===== config.mk =====
export PLATFORM = ihp-sg13g2
export DESIGN_NAME = fare_collector
export DESIGN_NICKNAME = d
export VERILOG_FILES = /design/src/rtl/fare_pkg.sv /design/src/rtl/fare_collector_chg_pulser.sv /design/src/rtl/fare_collector.sv
export SDC_FILE = /design/constraint.sdc
export NUM_CORES = 1
export LEC_CHECK = 0
export BUFFER_PORTS_ARGS = -buffer_cell sg13g2_buf_4
export CAP_MARGIN = 20
export CORE_MARGIN = 25
export CORE_UTILIZATION = 60
export CTS_CLUSTER_SIZE = 7
export DETAILED_ROUTE_END_ITERATION = 6
export GPL_TIMING_DRIVEN = 0
export PLACE_DENSITY = 0.8
export SYNTH_ARGS = -nofsm -noshare
export SYNTH_HDL_FRONTEND = slang
export SYNTH_SLANG_ARGS = --single-unit

===== constraint.sdc =====
create_clock -name clk -period 2.1 [get_ports clk]
set_input_delay 0.42 -clock clk [delete_from_list [all_inputs] [get_ports clk]]
set_output_delay 0.42 -clock clk [all_outputs]
set_load 0.03 [all_outputs]

===== src/rtl/fare_pkg.sv =====
// Shared types and constants for the fare collector: FSM states, coin_sel codes
// and default coin denominations.
package fare_pkg;

   typedef enum logic [2:0] {
      ST_IDLE,
      ST_COLLECT,
      ST_VEND,
      ST_WAIT_TIC,
      ST_CHANGE
   } state_t;

   localparam logic [1:0] SEL_D0 = 2'd0;
   localparam logic [1:0] SEL_D1 = 2'd1;
   localparam logic [1:0] SEL_D2 = 2'd2;
   localparam logic [1:0] SEL_D3 = 2'd3;

   localparam int DEF_D0 = 1;
   localparam int DEF_D1 = 2;
   localparam int DEF_D2 = 5;
   localparam int DEF_D3 = 10;

endpackage


===== src/rtl/fare_collector_chg_pulser.sv =====
// Change pay-out timer: loadable unit down-counter plus gap down-counter that emits
// one chg_pulse per unit, followed by CHG_GAP idle cycles.
module chg_pulser #(
   parameter int CW      = 8,
   parameter int CHG_GAP = 3
) (
   input  logic          clk,
   input  logic          rst,
   input  logic          load,
   input  logic [CW-1:0] load_val,
   input  logic          run,
   output logic          chg_pulse,
   output logic          cnt_zero,
   output logic          done
);

   localparam int GW = $clog2(CHG_GAP + 1);

   logic [CW-1:0] cnt_q, cnt_d;
   logic [GW-1:0] gap_q, gap_d;
   logic          pulse_q, pulse_d;

   // A pulse is only issued once the previous gap has fully expired.
   always_comb begin
      cnt_d   = cnt_q;
      gap_d   = gap_q;
      pulse_d = 1'b0;
      if (load) begin
         cnt_d = load_val;
         gap_d = '0;
      end else if (run) begin
         if (gap_q != '0) begin
            gap_d = gap_q - 1'b1;
         end else if (cnt_q != '0) begin
            pulse_d = 1'b1;
            cnt_d   = cnt_q - 1'b1;
            gap_d   = GW'(CHG_GAP);
         end
      end
   end

   always_ff @(posedge clk or posedge rst) begin
      if (rst) begin
         cnt_q   <= '0;
         gap_q   <= '0;
         pulse_q <= 1'b0;
      end else begin
         cnt_q   <= cnt_d;
         gap_q   <= gap_d;
         pulse_q <= pulse_d;
      end
   end

   assign chg_pulse = pulse_q;
   assign cnt_zero  = (cnt_q == '0);
   assign done      = run && (cnt_q == '0) && (gap_q == '0);

endmodule


===== src/rtl/fare_collector.sv =====
// Coin credit accumulator and vend/change sequencer for the ticket dispenser.
// Optional CANCEL_REFUND_EN adds a cancel port that refunds credit while collecting.
//
// state       | meaning
// ST_IDLE     | no credit, waiting for first coin
// ST_COLLECT  | accumulating credit below FARE
// ST_VEND     | fare reached, issue tic_rdy and load change count
// ST_WAIT_TIC | waiting for the ticket stage's tic_done
// ST_CHANGE   | paying back change (or refund) via chg_pulser
module fare_collector
   import fare_pkg::*;
#(
   parameter int CW         = 8,
   parameter int FARE       = 9,
   parameter int CREDIT_MAX = 30,
   parameter int D0         = DEF_D0,
   parameter int D1         = DEF_D1,
   parameter int D2         = DEF_D2,
   parameter int D3         = DEF_D3,
   parameter int CHG_GAP    = 3
) (
   input  logic          clk,
   input  logic          rst,
   input  logic          coin_valid,
   input  logic [1:0]    coin_sel,
   input  logic          tic_done,
`ifdef CANCEL_REFUND_EN
   input  logic          cancel,
`endif
   output logic          tic_rdy,
   output logic          coin_accept,
   output logic          coin_reject,
   output logic          chg_pulse,
   output logic [CW-1:0] credit,
   output logic          busy
);

   localparam logic [CW:0]   CMAX_W = (CW+1)'(CREDIT_MAX);
   localparam logic [CW-1:0] FARE_W = CW'(FARE);

   state_t        state_q, state_d;
   logic [CW-1:0] credit_q, credit_d;
   logic          accept_q, accept_d;
   logic          reject_q, reject_d;
   logic          rdy_q, rdy_d;
   logic          busy_q, busy_d;
   logic [CW-1:0] coin_val;
   logic [CW:0]   sum;
   logic          ld;
   logic [CW-1:0] ld_val;
   logic          cnt_zero, chg_done;
   logic          cancel_in;

`ifdef CANCEL_REFUND_EN
   assign cancel_in = cancel;
`else
   assign cancel_in = 1'b0;
`endif

   always_comb begin
      case (coin_sel)
         SEL_D0:  coin_val = CW'(D0);
         SEL_D1:  coin_val = CW'(D1);
         SEL_D2:  coin_val = CW'(D2);
         default: coin_val = CW'(D3);
      endcase
   end

   // One extra bit so the ceiling compare cannot be fooled by a wrap.
   assign sum = {1'b0, credit_q} + {1'b0, coin_val};

   always_comb begin
      state_d  = state_q;
      credit_d = credit_q;
      accept_d = 1'b0;
      reject_d = 1'b0;
      rdy_d    = 1'b0;
      ld       = 1'b0;
      ld_val   = credit_q - FARE_W;
      case (state_q)
         ST_IDLE, ST_COLLECT: begin
            if ((state_q == ST_COLLECT) && cancel_in) begin
               reject_d = coin_valid;
               ld       = 1'b1;
               ld_val   = credit_q;
               credit_d = '0;
               state_d  = ST_CHANGE;
            end else if (coin_valid) begin
               if (sum <= CMAX_W) begin
                  credit_d = sum[CW-1:0];
                  accept_d = 1'b1;
                  state_d  = (sum >= {1'b0, FARE_W}) ? ST_VEND : ST_COLLECT;
               end else begin
                  reject_d = 1'b1;
               end
            end
         end
         ST_VEND: begin
            rdy_d    = 1'b1;
            ld       = 1'b1;
            reject_d = coin_valid;
            state_d  = ST_WAIT_TIC;
         end
         ST_WAIT_TIC: begin
            reject_d = coin_valid;
            if (tic_done) begin
               credit_d = '0;
               state_d  = cnt_zero ? ST_IDLE : ST_CHANGE;
            end
         end
         ST_CHANGE: begin
            reject_d = coin_valid;
            if (chg_done) state_d = ST_IDLE;
         end
         default: state_d = ST_IDLE;
      endcase
      busy_d = !(state_d inside {ST_IDLE, ST_COLLECT});
   end

   always_ff @(posedge clk or posedge rst) begin
      if (rst) begin
         state_q  <= ST_IDLE;
         credit_q <= '0;
         accept_q <= 1'b0;
         reject_q <= 1'b0;
         rdy_q    <= 1'b0;
         busy_q   <= 1'b0;
      end else begin
         state_q  <= state_d;
         credit_q <= credit_d;
         accept_q <= accept_d;
         reject_q <= reject_d;
         rdy_q    <= rdy_d;
         busy_q   <= busy_d;
      end
   end

   chg_pulser #(
      .CW      (CW),
      .CHG_GAP (CHG_GAP)
   ) u_chg (
      .clk       (clk),
      .rst       (rst),
      .load      (ld),
      .load_val  (ld_val),
      .run       (state_q == ST_CHANGE),
      .chg_pulse (chg_pulse),
      .cnt_zero  (cnt_zero),
      .done      (chg_done)
   );

   assign tic_rdy     = rdy_q;
   assign coin_accept = accept_q;
   assign coin_reject = reject_q;
   assign credit      = credit_q;
   assign busy        = busy_q;

endmodule


==> impl_summary.txt, run 1 <==
----------------------------------------------------
[Pwr]
  Sequential fraction of design power ... between 50% and 60%
  Combinational Power Share ... 42.1%
  Worst vdd rail ir drop ... ~7600 uV
  Clock group share of total power ... 7.5%
  Leakage power summed over all cells ... around 0.11 uW
  Power density relative to cell area ... between 600 and 700 nW/um2
  Cell internal power dissipation ... 1390 uW
  Net switching fraction of the power ... approximately a third
  Net switching power ... ~700 uW

[Clocking]
  Post-CTS setup-driven buffer insertion count ... 0
  Number of buffers inserted during clock tree synthesis ... 5
  CTS root buffer ... sg13g2_buf_2
  Clock-pin slew reported for the worst setup and hold paths after clock tree synthesis ... 80 ps
  Later-pin clock latency in the skew report ... 200 ps
  Number of hold buffers added after cts ... 0
  CTS-repair resized insts ... 0
  Count of clock tree sinks ... 26
  CTS tree ... done
  Number of levels in the clock H-tree ... 2
  Buffer levels on the longest clock path ... 2

[Timing]
  Number of hold violations in the final report ... 0
  Measured slew at the worst slew-check pin ... between 300 and 400 ps
  Total negative slack for setup checks ... 0 ps
  Post-route worst setup slack ... 532 ps
  RSZ-0062 raised after global routing ... no
  Number of slew-limit violations in the final report ... 0
  Number of max-fanout violations in the final report ... 0
  Period utilization ... 74.7%
  Max_slew headroom ... between 80 and 90%
  Number of setup violations in the final report ... 0
  Worst setup skew after layout ... 13.9 ps
  Min Tclk post-route ... between 1500 and 2000 ps
  Maximum frequency from static timing analysis ... 638 MHz

[Placed design]
  IO buf count ... 18
  Worst slack at placement ... around 370 ps
  DP HPWL ... between 4 and 5 mm
  Cell count after placement ... 211
  RePlAce Congestion ... ~0.48

[Setup path]
  Critical-path top delay cell ... sg13g2_nor4_2
  Crit. path cell count ... 8
  Worst-path maximum fanout ... 8
  Worst r2r src ... credit[3]
  Worst path cell trace ... buf_4 -> buf_8 -> buf_1 -> and2_1 -> a22oi_1 -> nor4_2 -> or3_1 -> nand4_1
  R2R setup slack ... ~630 ps
  Type of origin of the critical path ... input pin
  Largest delay share family, worst path ... simple AND/OR/NAND/NOR gates
  Type of the worst setup path ... in -> reg
  Delay contributed by the slowest stage of the critical path ... about 370 ps
  Data required time at the worst endpoint ... roughly 2200 ps
  Crit Reg-Reg Endpoint ... busy
  CP Capture Type ... flip-flop
  Data arrival time of the critical path ... ~1600 ps
  Number of cell instances on the worst register-to-register path ... 6
  Worst path buffer plus inverter count ... 3

[Flow run]
  Max_cap viols ... 0

[GRT]
  Global Route Usage Sum ... 5.39%
  Via count of the first global-routing pass ... ~1,400
  Number of antenna violations at the first check in global routing ... 0
  First-pass GRT wire length ... just under 9 mm
  Largest net degree at the start of global routing ... 9
  Gr ovfl total ... 0

[Floorplan]
  Total I/O pin count ... 19
  Height of the die ... between 100 and 150 um
  Number of cell rows ... 18
  Die area ... around 14,000 um2
  X dimension of the die ... 120 um
  Core Footprint ... between 4000 and 5000 um2
  Number of tapcells ... 0
  Initial core utilization ... 62.1%

[Detailed routing]
  WL/cell ... about 25 um
  Highest Signal Layer ... Metal4
  Metal4 Routed Length ... 253 um
  Number of nets with antenna violations after routing ... 0
  Total DRC errors in the routed layout ... 0
  Violation count after the first detailed-routing iteration ... about 150
  TritonRoute pass-1 iters ... 4
  Total wire length ... about 5.4 mm
  Vias/cell ... roughly 6.6
  Metal3 WL post-DR ... around 2.1 mm
  Via total after detailed routing ... around 1,400
  DRT Metal2 WL ... between 3 and 4 mm

[Logic synthesis]
  Combinational family with the most area after synthesis ... simple AND/OR/NAND/NOR gates
  Synthesized-area fraction occupied by and/or/nand/nor cells ... a little under a third
  Cell count after synthesis ... approximately 180
  Synthesized cell area ... 2900 um2
  Post-synthesis average cell area ... between 15 and 20 um2
  Post-synthesis compound-gate area fraction ... between 10% and 20%
  Post-synthesis net count ... 188
  Count of yosys warnings during synthesis ... 1
  Share of synthesized area occupied by flip-flops and latches ... between 40% and 50%
  Post-synthesis cell type count ... 31
  Parity-gate share of the synthesized area counting xor and xnor cells ... about 5.0%
  Multiplexer share of the synthesized area ... roughly 3.1%
  Number of flip-flops and latches in the synthesized netlist ... 26

[Final layout]
  Number of nets in the layout ... 224
  Final design utilization ... a little over two thirds
  Number of diodes ... 0
  Area growth from synthesis to layout ... 13.7%
  Final instance count without filler cells ... roughly 220
  Share of layout cells above drive strength 1 ... 15.1%

[Min path]
  Hold Path Class ... reg -> reg
  Worst Hold Launch ... credit[6]
  Worst hold path depth ... 1
  Worst hold path endpoint ... credit[6]

[Outcome]
  Result of the run ... complete, no violations

----------------------------------------------------
## synthesized netlist by cell type, drive strengths merged
| cell | number | area (um2) |
|---|---|---|
| and2 | 8 | 72.6 |
| and3 | 5 | 63.5 |
| o21ai | 15 | 136 |
| buf | 8 | 103 |
| a21oi | 5 | 45.4 |
| a22oi | 2 | 21.7 |
| nor4 | 6 | 87.1 |
| or3 | 7 | 88.9 |
| a221oi | 6 | 87.1 |
| nand4 | 3 | 32.7 |
| nand2b | 3 | 27.2 |
| mux2 | 5 | 90.7 |
| nor2 | 13 | 94.3 |
| nand3 | 11 | 99.8 |
| nor3 | 7 | 78.0 |
| nand2 | 8 | 58.1 |
| and4 | 4 | 58.1 |
| or2 | 8 | 72.6 |
| a21o | 1 | 12.7 |
| xnor2 | 6 | 87.1 |
| inv | 13 | 70.8 |
| dfrbpq | 26 | 1270 |
| or4 | 1 | 14.5 |
| nor2b | 6 | 54.4 |
| xor2 | 4 | 58.1 |
| nand3b | 1 | 12.7 |
## metrics by stage
step	area, um2	total power [uW]	hold slack (ps)
2_1_floorplan	2900	1660	309
3_5_place_dp	3240	1930	335
4_1_cts	3300	2090	354
3_3_place_gp	3160	1870	318
5_1_grt	3300	2210	351
6_report	3300	2080	354
## power groups by stage
stage / Sequential, uW / Clock, uW / Combinational, uW
floorplan: 1120 / 0 / 538
global placement: 1070 / 0 / 800
detailed placement: 1060 / 0 / 870
CTS: 1050 / 160 / 878
global route: 1060 / 181 / 968
finish: 1050 / 156 / 877
## worst register-to-register path, stage by stage, from the launching register on
cell	delay, ps
sg13g2_dfrbpq_1	210
sg13g2_buf_1	180
sg13g2_and2_1	150
sg13g2_a22oi_1	110
sg13g2_nor4_2	370
sg13g2_or3_1	210
sg13g2_nand4_1	90
## layout make-up
class | count | area (um2)
Clock buffer | 5 | 45.4
Multi-Input combinational cell | 135 | 1450
Clock inverter | 2 | 10.9
Fill cell | 224 | 1370
Sequential cell | 26 | 1270
Timing Repair Buffer | 29 | 341
Inverter | 13 | 70.8
Buffer | 8 | 103
## placed cells by master, fill, tap and decap left out, types with 4 or more instances in the layout
cell             count
sg13g2_a21oi_1       5
sg13g2_a221oi_1      6
sg13g2_and2_1        8
sg13g2_and3_1        5
sg13g2_and4_1        4
sg13g2_buf_1        13
sg13g2_buf_2         8
sg13g2_buf_4        19
sg13g2_dfrbpq_1     26
sg13g2_inv_1        15
sg13g2_mux2_1        5
sg13g2_nand2_1       8
sg13g2_nand3_1      11
sg13g2_nor2_1       13
sg13g2_nor2b_1       6
sg13g2_nor3_1        5
sg13g2_nor4_1        4
sg13g2_o21ai_1      15
sg13g2_or2_1         8
sg13g2_or3_1         7
sg13g2_xnor2_1       6
sg13g2_xor2_1        4
## worst max-delay path by stage
stage	slack, ps	endpoint	start
finish	530	busy	coin_sel[1]
global route	490	busy	coin_sel[1]
CTS	580	busy	coin_sel[1]
detailed placement	370	busy	coin_sel[1]
global placement	580	busy	coin_sel[1]
floorplan	790	credit[3]	coin_sel[1]
## logic make-up after synthesis
| logic type | after synthesis |
|---|---|
| AND/OR/NAND/NOR | 91 |
| buffers and inverters | 21 |
| flip-flops | 26 |
| XOR/XNOR | 10 |
| multiplexers | 5 |
| AO/OA/AOI/OAI | 29 |
## metal layers
| layer | track usage [%] | vias to the layer above |
|---|---|---|
| Metal1 | - | 736 |
| Metal2 | 14.6 | 638 |
| Metal3 | 7.67 | 56 |
| Metal4 | 0.100 | 0 |
| Metal5 | 0 | - |
## sequential cells by signal (all words and copies together), names as in the netlist
name / flops
state_q: 3
u_chg.gap_q: 2
coin_accept: 1
credit: 8
u_chg.cnt_q: 8
busy: 1
tic_rdy: 1
coin_reject: 1
u_chg.chg_pulse: 1
(Power assumes the default switching activity.)
==> run 2, diff against run 1 <==
--- a/config.mk
+++ b/config.mk
@@ -8,11 +8,11 @@
 export BUFFER_PORTS_ARGS = -buffer_cell sg13g2_buf_4
 export CAP_MARGIN = 20
 export CORE_MARGIN = 25
-export CORE_UTILIZATION = 60
+export CORE_UTILIZATION = 53
 export CTS_CLUSTER_SIZE = 7
 export DETAILED_ROUTE_END_ITERATION = 6
 export GPL_TIMING_DRIVEN = 0
-export PLACE_DENSITY = 0.8
+export PLACE_DENSITY = 0.75
 export SYNTH_ARGS = -nofsm -noshare
 export SYNTH_HDL_FRONTEND = slang
 export SYNTH_SLANG_ARGS = --single-unit
==> constraint.sdc (replaced) <==
create_clock -name clk -period 1.4 [get_ports clk]
set_input_delay 0.28 -clock clk [delete_from_list [all_inputs] [get_ports clk]]
set_output_delay 0.28 -clock clk [all_outputs]
set_load 0.03 [all_outputs]
==> run 2 against run 1 <==
Against the previous run: via count increased by 2.9%; flip-flop and latch count unchanged; power increased by 55%; worst setup slack got worse by 450 ps; design area increased by 2.2%; non-clock buffer count increased by 3; cell count increased by 1.4%; sequential power increased by 51%; largest power group unchanged.
==> impl_summary.txt, run 2 (synthesis gave the netlist of run 1 again) <==
----------------------------------------------------
[Outcome]
  Result of the run ... complete, no violations

[Final layout]
  Final instance count without filler cells ... around 220
  Share of layout cells above drive strength 1 ... 18.6%
  Area of all placed cells without fillers ... around 3400 um2
  Most common cell after layout, fill and taps aside ... sg13g2_dfrbpq_1
  Multi-input logic area ... between 1000 and 1500 um2
  Filler cells ... roughly 270
  Flip-flop and latch area ... 1270 um2
  Number of diodes ... 0
  Number of nets in the layout ... between 200 and 250
  Most frequent cells in the layout ... sg13g2_dfrbpq_1, sg13g2_buf_4, sg13g2_inv_1, sg13g2_o21ai_1, sg13g2_nor2_1
  Area growth from synthesis to layout ... 16.2%

[GRT]
  Global Route Usage Sum ... under 10%
  Largest net degree at the start of global routing ... 9
  Gr ovfl total ... 0
  Number of antenna violations at the first check in global routing ... 0
  Via count of the first global-routing pass ... between 1,000 and 1,500
  First-pass GRT wire length ... 9.01 mm

[Placed design]
  DP HPWL ... between 4 and 5 mm
  RePlAce Congestion ... 0.488
  Cell count after placement ... between 200 and 250
  IO buf count ... 18
  Post-place instance area ... ~3200 um2

[Timing]
  Worst setup skew after layout ... 6.53 ps
  Number of setup violations in the final report ... 0
  RSZ-0062 raised after global routing ... no
  Number of slew-limit violations in the final report ... 0
  Measured slew at the worst slew-check pin ... ~300 ps
  Max_slew headroom ... approximately nine tenths
  Number of hold violations in the final report ... 0
  Number of max-fanout violations in the final report ... 0
  Maximum frequency from static timing analysis ... between 700 and 800 MHz
  Period utilization ... ~94%
  Min Tclk post-route ... 1320 ps

[Pwr]
  Leakage power summed over all cells ... between 0.1 and 0.15 uW
  Worst vdd rail ir drop ... 5600 uV
  Power density relative to cell area ... about 960 nW/um2

[Floorplan]
  Total I/O pin count ... 19
  Number of cell rows ... 19
  Core Footprint ... 5270 um2
  Die area ... roughly 15,000 um2
  Height of the die ... approximately 120 um
  Initial core utilization ... around 55%
  X dimension of the die ... between 100 and 150 um
  Number of tapcells ... 0

[Detailed routing]
  Via total after detailed routing ... 1,472
  TritonRoute pass-1 iters ... 4
  Total wire length ... 5.51 mm
  WL/cell ... ~25 um
  DRT Metal2 WL ... between 3 and 4 mm
  Metal3 WL post-DR ... 2.13 mm
  Vias/cell ... 6.66
  Violation count after the first detailed-routing iteration ... ~140
  Metal4 Routed Length ... around 340 um
  Total DRC errors in the routed layout ... 0
  Number of nets with antenna violations after routing ... 0

[Clocking]
  CTS tree ... done
  Clock-pin slew reported for the worst setup and hold paths after clock tree synthesis ... around 50 ps
  Count of clock tree sinks ... 26
  Later-pin clock latency in the skew report ... ~200 ps
  Buffer levels on the longest clock path ... 2
  Number of hold buffers added after cts ... 0
  Number of buffers inserted during clock tree synthesis ... 5
  CTS root buffer ... sg13g2_buf_4
  Number of levels in the clock H-tree ... 2

[Setup path]
  Worst-path maximum fanout ... 8
  Data required time at the worst endpoint ... 1490 ps
  Type of origin of the critical path ... input pin
  Type of the worst setup path ... in -> reg
  Crit Reg-Reg Endpoint ... credit[2]
  Number of cell instances on the worst register-to-register path ... 7
  Data arrival time of the critical path ... 1410 ps
  Worst r2r src ... credit[3]
  CP Capture Type ... flip-flop
  R2R setup slack ... ~110 ps

[Min path]
  Hold Path Class ... in -> reg
  Worst hold path depth ... 2
  Worst hold path endpoint ... coin_reject
  Worst Hold Launch ... coin_valid

[Flow run]
  Max_cap viols ... 0

----------------------------------------------------
-- run 2: changes by cell type in the layout (fill, tap and decap cells not counted), sizes merged --
| cell | delta |
|---|---|
| buf | +3 |
-- run 2: per-stage QoR --
step / setup WS, ps / total power, uW / utilization [%] / hold WS, ps / TNS (ps)
4_1_cts: 15.8 / 3200 / 63.2 / 241 / 0
2_1_floorplan: 214 / 2490 / - / 309 / 0
3_5_place_dp: -175 / 2900 / 61.6 / 321 / -1080
3_3_place_gp: 30.4 / 2810 / 60.0 / 323 / 0
6_report: 78.0 / 3230 / 63.9 / 246 / 0
5_1_grt: 6.80 / 3430 / 63.9 / 235 / 0
-- run 2: how the worst max path moves through the flow --
stage	start	endpoint	slack, ps	cells past startpoint
floorplan	credit[3]	credit[3]	210	6
finish	coin_sel[1]	credit[2]	80	9
global route	state_q[1]	u_chg.cnt_q[4]	7	7
CTS	credit[3]	busy	20	6
global placement	coin_sel[1]	busy	30	7
detailed placement	coin_sel[1]	busy	-180	8
-- run 2: final cells by class --
class | instances | area share, %
clock buffers | 5 | 2.15
flip-flops and latches | 26 | 37.8
plain buffers | 8 | 3.07
repair buffers | 32 | 11.2
inverters | 13 | 2.10
clock inverters | 2 | 0.323
multi-input cells | 135 | 43.3
-- run 2: metal layers --
layer,vias to the layer above,share of wire [%],global-route usage (%)
Metal5,-,0,0
Metal4,0,6.2,0.238
Metal3,62,39,6.91
Metal2,668,55,14.0
Metal1,742,-,-
-- run 2: where the power goes --
| part | switching, uW | internal (uW) |
|---|---|---|
| logic | 728 | 613 |
| registers | 166 | 1420 |
| clock network | 168 | 137 |
| total | 1060 | 2170 |
-- run 2: repair_timing --
item | in CTS | in global routing
endpoints found under the setup margin | 0 | 12
setup buffers | 0 | 2
hold endpoints to repair | 0 | 0
gates resized for setup | 0 | 8
-- run 2: worst max-delay path: stages --
cell	delay [ps]
sg13g2_buf_4	70
sg13g2_buf_8	70
sg13g2_buf_2	110
sg13g2_and2_1	120
sg13g2_a22oi_1	110
sg13g2_or4_1	220
sg13g2_buf_2	120
sg13g2_a221oi_1	190
sg13g2_or3_1	120
==> run 3, diff against run 2 <==
--- a/config.mk
+++ b/config.mk
@@ -5,14 +5,15 @@
 export SDC_FILE = /design/constraint.sdc
 export NUM_CORES = 1
 export LEC_CHECK = 0
+export ABC_AREA = 1
 export BUFFER_PORTS_ARGS = -buffer_cell sg13g2_buf_4
 export CAP_MARGIN = 20
 export CORE_MARGIN = 25
-export CORE_UTILIZATION = 53
+export CORE_UTILIZATION = 60
 export CTS_CLUSTER_SIZE = 7
 export DETAILED_ROUTE_END_ITERATION = 6
 export GPL_TIMING_DRIVEN = 0
-export PLACE_DENSITY = 0.75
+export PLACE_DENSITY = 0.8
 export SYNTH_ARGS = -nofsm -noshare
 export SYNTH_HDL_FRONTEND = slang
 export SYNTH_SLANG_ARGS = --single-unit
==> constraint.sdc (replaced) <==
create_clock -name clk -period 1.6 [get_ports clk]
set_input_delay 0.32 -clock clk [delete_from_list [all_inputs] [get_ports clk]]
set_output_delay 0.32 -clock clk [all_outputs]
set_load 0.03 [all_outputs]
==> run 3 against run 2 <==
Against the previous run: clock power decreased by 36%; highest routed layer unchanged; clock skew about the same; clock-buffer cell count unchanged; design area decreased by 0.54%; via count decreased by 1.1%; largest cell class unchanged; critical endpoint unchanged; power decreased by 66%; first-iteration DRC count decreased by 50%; wire length decreased by 9.3%; cell count increased by 16%; hold slack improved by 54 ps; largest power group unchanged.
==> impl_summary.txt, run 3 <==
----------------------------------------------------
[Logic synthesis]
  Multiplexer share of the synthesized area ... 0%
  Leading post-synthesis cells by cell area ... sg13g2_dfrbpq_1, sg13g2_nand2_1, sg13g2_nand3_1, sg13g2_o21ai_1, sg13g2_inv_1
  Synthesized-area fraction occupied by and/or/nand/nor cells ... 35.5%
  Cell count after synthesis ... 206
  Area share of the largest cell type after synthesis ... a little under half
  Parity-gate share of the synthesized area counting xor and xnor cells ... under 10%
  List of most frequent post-synthesis cells ... sg13g2_nand2_1, sg13g2_inv_1, sg13g2_dfrbpq_1
  Synthesized cell area ... roughly 2800 um2
  Count of yosys warnings during synthesis ... 1
  Post-synthesis compound-gate area fraction ... 9.37%
  Most instantiated library cell after synthesis ... sg13g2_nand2_1
  Number of flip-flops and latches in the synthesized netlist ... 26
  Post-synthesis cell type count ... 24
  Top cell type by total area after synthesis ... sg13g2_dfrbpq_1
  Post-synthesis average cell area ... 13.6 um2
  Post-synthesis net count ... around 210
  Combinational family with the most area after synthesis ... simple AND/OR/NAND/NOR gates
  Leading register cell type out of synthesis ... sg13g2_dfrbpq_1
  Share of synthesized area occupied by flip-flops and latches ... between 40% and 50%

[Placed design]
  IO buf count ... 18
  Cell count after placement ... 231
  DP HPWL ... just under 4 mm
  RePlAce Congestion ... roughly 0.48
  Worst slack at placement ... -91.1 ps

[Timing]
  Number of hold violations in the final report ... 0
  Min Tclk post-route ... 1490 ps
  Measured slew at the worst slew-check pin ... 310 ps
  Maximum frequency from static timing analysis ... between 600 and 700 MHz
  Hold_ws ... between 200 and 300 ps
  Number of slew-limit violations in the final report ... 0
  Period utilization ... between 90% and 100%
  Total negative slack for setup checks ... 0 ps
  Post-route worst setup slack ... around 110 ps
  Worst setup skew after layout ... 6.76 ps
  Number of setup violations in the final report ... 0
  Number of max-fanout violations in the final report ... 0
  Max_slew headroom ... around 88%

[Min path]
  Hold Path Class ... in -> reg

[Floorplan]
  Die area ... ~14,000 um2
  Core Footprint ... roughly 4300 um2
  Total I/O pin count ... 19
  Height of the die ... approximately 120 um
  X dimension of the die ... roughly 120 um
  Number of cell rows ... 17
  Number of tapcells ... 0
  Initial core utilization ... about 65%

[Setup path]
  Worst-path maximum fanout ... 7
  Data required time at the worst endpoint ... about 1700 ps
  Type of origin of the critical path ... input pin
  Type of the worst setup path ... in -> reg
  CP Capture Type ... flip-flop
  Data arrival time of the critical path ... around 1600 ps

[Detailed routing]
  WL/cell ... slightly below 20 um
  TritonRoute pass-1 iters ... 4
  Violation count after the first detailed-routing iteration ... between 60 and 70
  Via total after detailed routing ... 1,456
  DRT Metal2 WL ... 2.79 mm
  Number of nets with antenna violations after routing ... 0
  Total DRC errors in the routed layout ... 0
  Metal4 Routed Length ... 158 um
  Vias/cell ... approximately 5.7
  Metal3 WL post-DR ... between 2 and 2.5 mm
  Total wire length ... ~5 mm

[GRT]
  Largest net degree at the start of global routing ... 9
  Via count of the first global-routing pass ... 1,343
  Number of antenna violations at the first check in global routing ... 0
  Global Route Usage Sum ... 4.86%
  First-pass GRT wire length ... slightly below 8 mm
  Gr ovfl total ... 0

[Pwr]
  Leakage power summed over all cells ... between 0.08 and 0.09 uW
  Total power after layout ... 1090 uW
  Worst vdd rail ir drop ... approximately 4500 uV
  Power density relative to cell area ... about 330 nW/um2

[Clocking]
  CTS tree ... done
  Buffer levels on the longest clock path ... 2
  Number of levels in the clock H-tree ... 2
  Number of buffers inserted during clock tree synthesis ... 5
  Number of hold buffers added after cts ... 0
  Clock-pin slew reported for the worst setup and hold paths after clock tree synthesis ... approximately 70 ps
  Count of clock tree sinks ... 26
  CTS root buffer ... sg13g2_buf_2
  Later-pin clock latency in the skew report ... 200 ps

[Final layout]
  Most frequent cells in the layout ... sg13g2_nand2_1, sg13g2_inv_1, sg13g2_buf_1
  Most common cell after layout, fill and taps aside ... sg13g2_nand2_1
  Final instance count without filler cells ... 256
  Number of nets in the layout ... roughly 260
  Area growth from synthesis to layout ... 19.4%
  Share of layout cells above drive strength 1 ... 21.1%
  Number of diodes ... 0

[Outcome]
  Result of the run ... complete, no violations

[Flow run]
  Max_cap viols ... 0

----------------------------------------------------
## run 3: cell count changes after synthesis, sizes merged, moves of 7 or more
cell   before  now
nand2       8   52
or3         7    0
inv        13   30
and2        8    1
nand3      11   19
or2         8    1
## run 3: through the flow
step | instance area (um2) | utilization, %
after floorplan | 2810 | -
after global placement | 3070 | 70.6
after detailed placement | 3120 | 71.8
after CTS | 3180 | 73.0
after global routing | 3350 | 77.1
final | 3350 | 77.1
## run 3: routing by layer
metal | part of all wire, % | global-route usage [%] | up-vias
Metal5 | 0 | 0 | -
Metal4 | 3.2 | 0.167 | 0
Metal3 | 41 | 7.45 | 38
Metal2 | 56 | 12.4 | 640
Metal1 | - | - | 778
## run 3: layout make-up
type	count	area (um2)
Timing Repair Buffer	43	463
Multi-Input combinational cell	148	1360
Clock buffer	5	45.4
Buffer	2	14.5
Fill cell	190	996
Clock inverter	2	10.9
Sequential cell	26	1280
Inverter	30	174
## run 3: cell families after synthesis
family | count (synthesis)
compound gates | 28
flops | 26
buf+inv | 32
xor+xnor | 6
simple gates | 114
## run 3: report_power, final
group / switching [uW] / internal [uW]
combinational: 21.1 / 14.2
clock: 129 / 66.7
sequential: 0.188 / 858
## run 3: critical path, cell delays in order
cell and delay, ps:
sg13g2_buf_4 80, sg13g2_inv_4 30, sg13g2_nand2_1 70, sg13g2_nand2b_2 50
sg13g2_nand3_1 100, sg13g2_nand2_2 60, sg13g2_nand4_1 160, sg13g2_xnor2_1 150
sg13g2_nor2_2 100, sg13g2_nand2_2 70, sg13g2_nor2_2 80, sg13g2_nand2_2 130
sg13g2_buf_1 100, sg13g2_nand3_1 40, sg13g2_nand2_2 40
## run 3: worst paths after layout
kind                                start         endpoint  slack [ps]  cells past startpoint
max                           coin_sel[0]        credit[2]         110                     15
min                            coin_valid      coin_reject         300                      3
max reg2reg                     credit[1]        credit[2]         120                     13
min reg2reg                u_chg.cnt_q[6]   u_chg.cnt_q[6]         310                      2
max in group asynchronous             rst  u_chg.chg_pulse         560                      5
min in group asynchronous             rst   u_chg.gap_q[1]         480                      3
## run 3: what timing repair did
action                                  4_1_cts  5_1_grt
setup buffers                                 0       18
endpoints found under the setup margin        1       16
pin swaps                                     1       10
gates resized for setup                       0        9
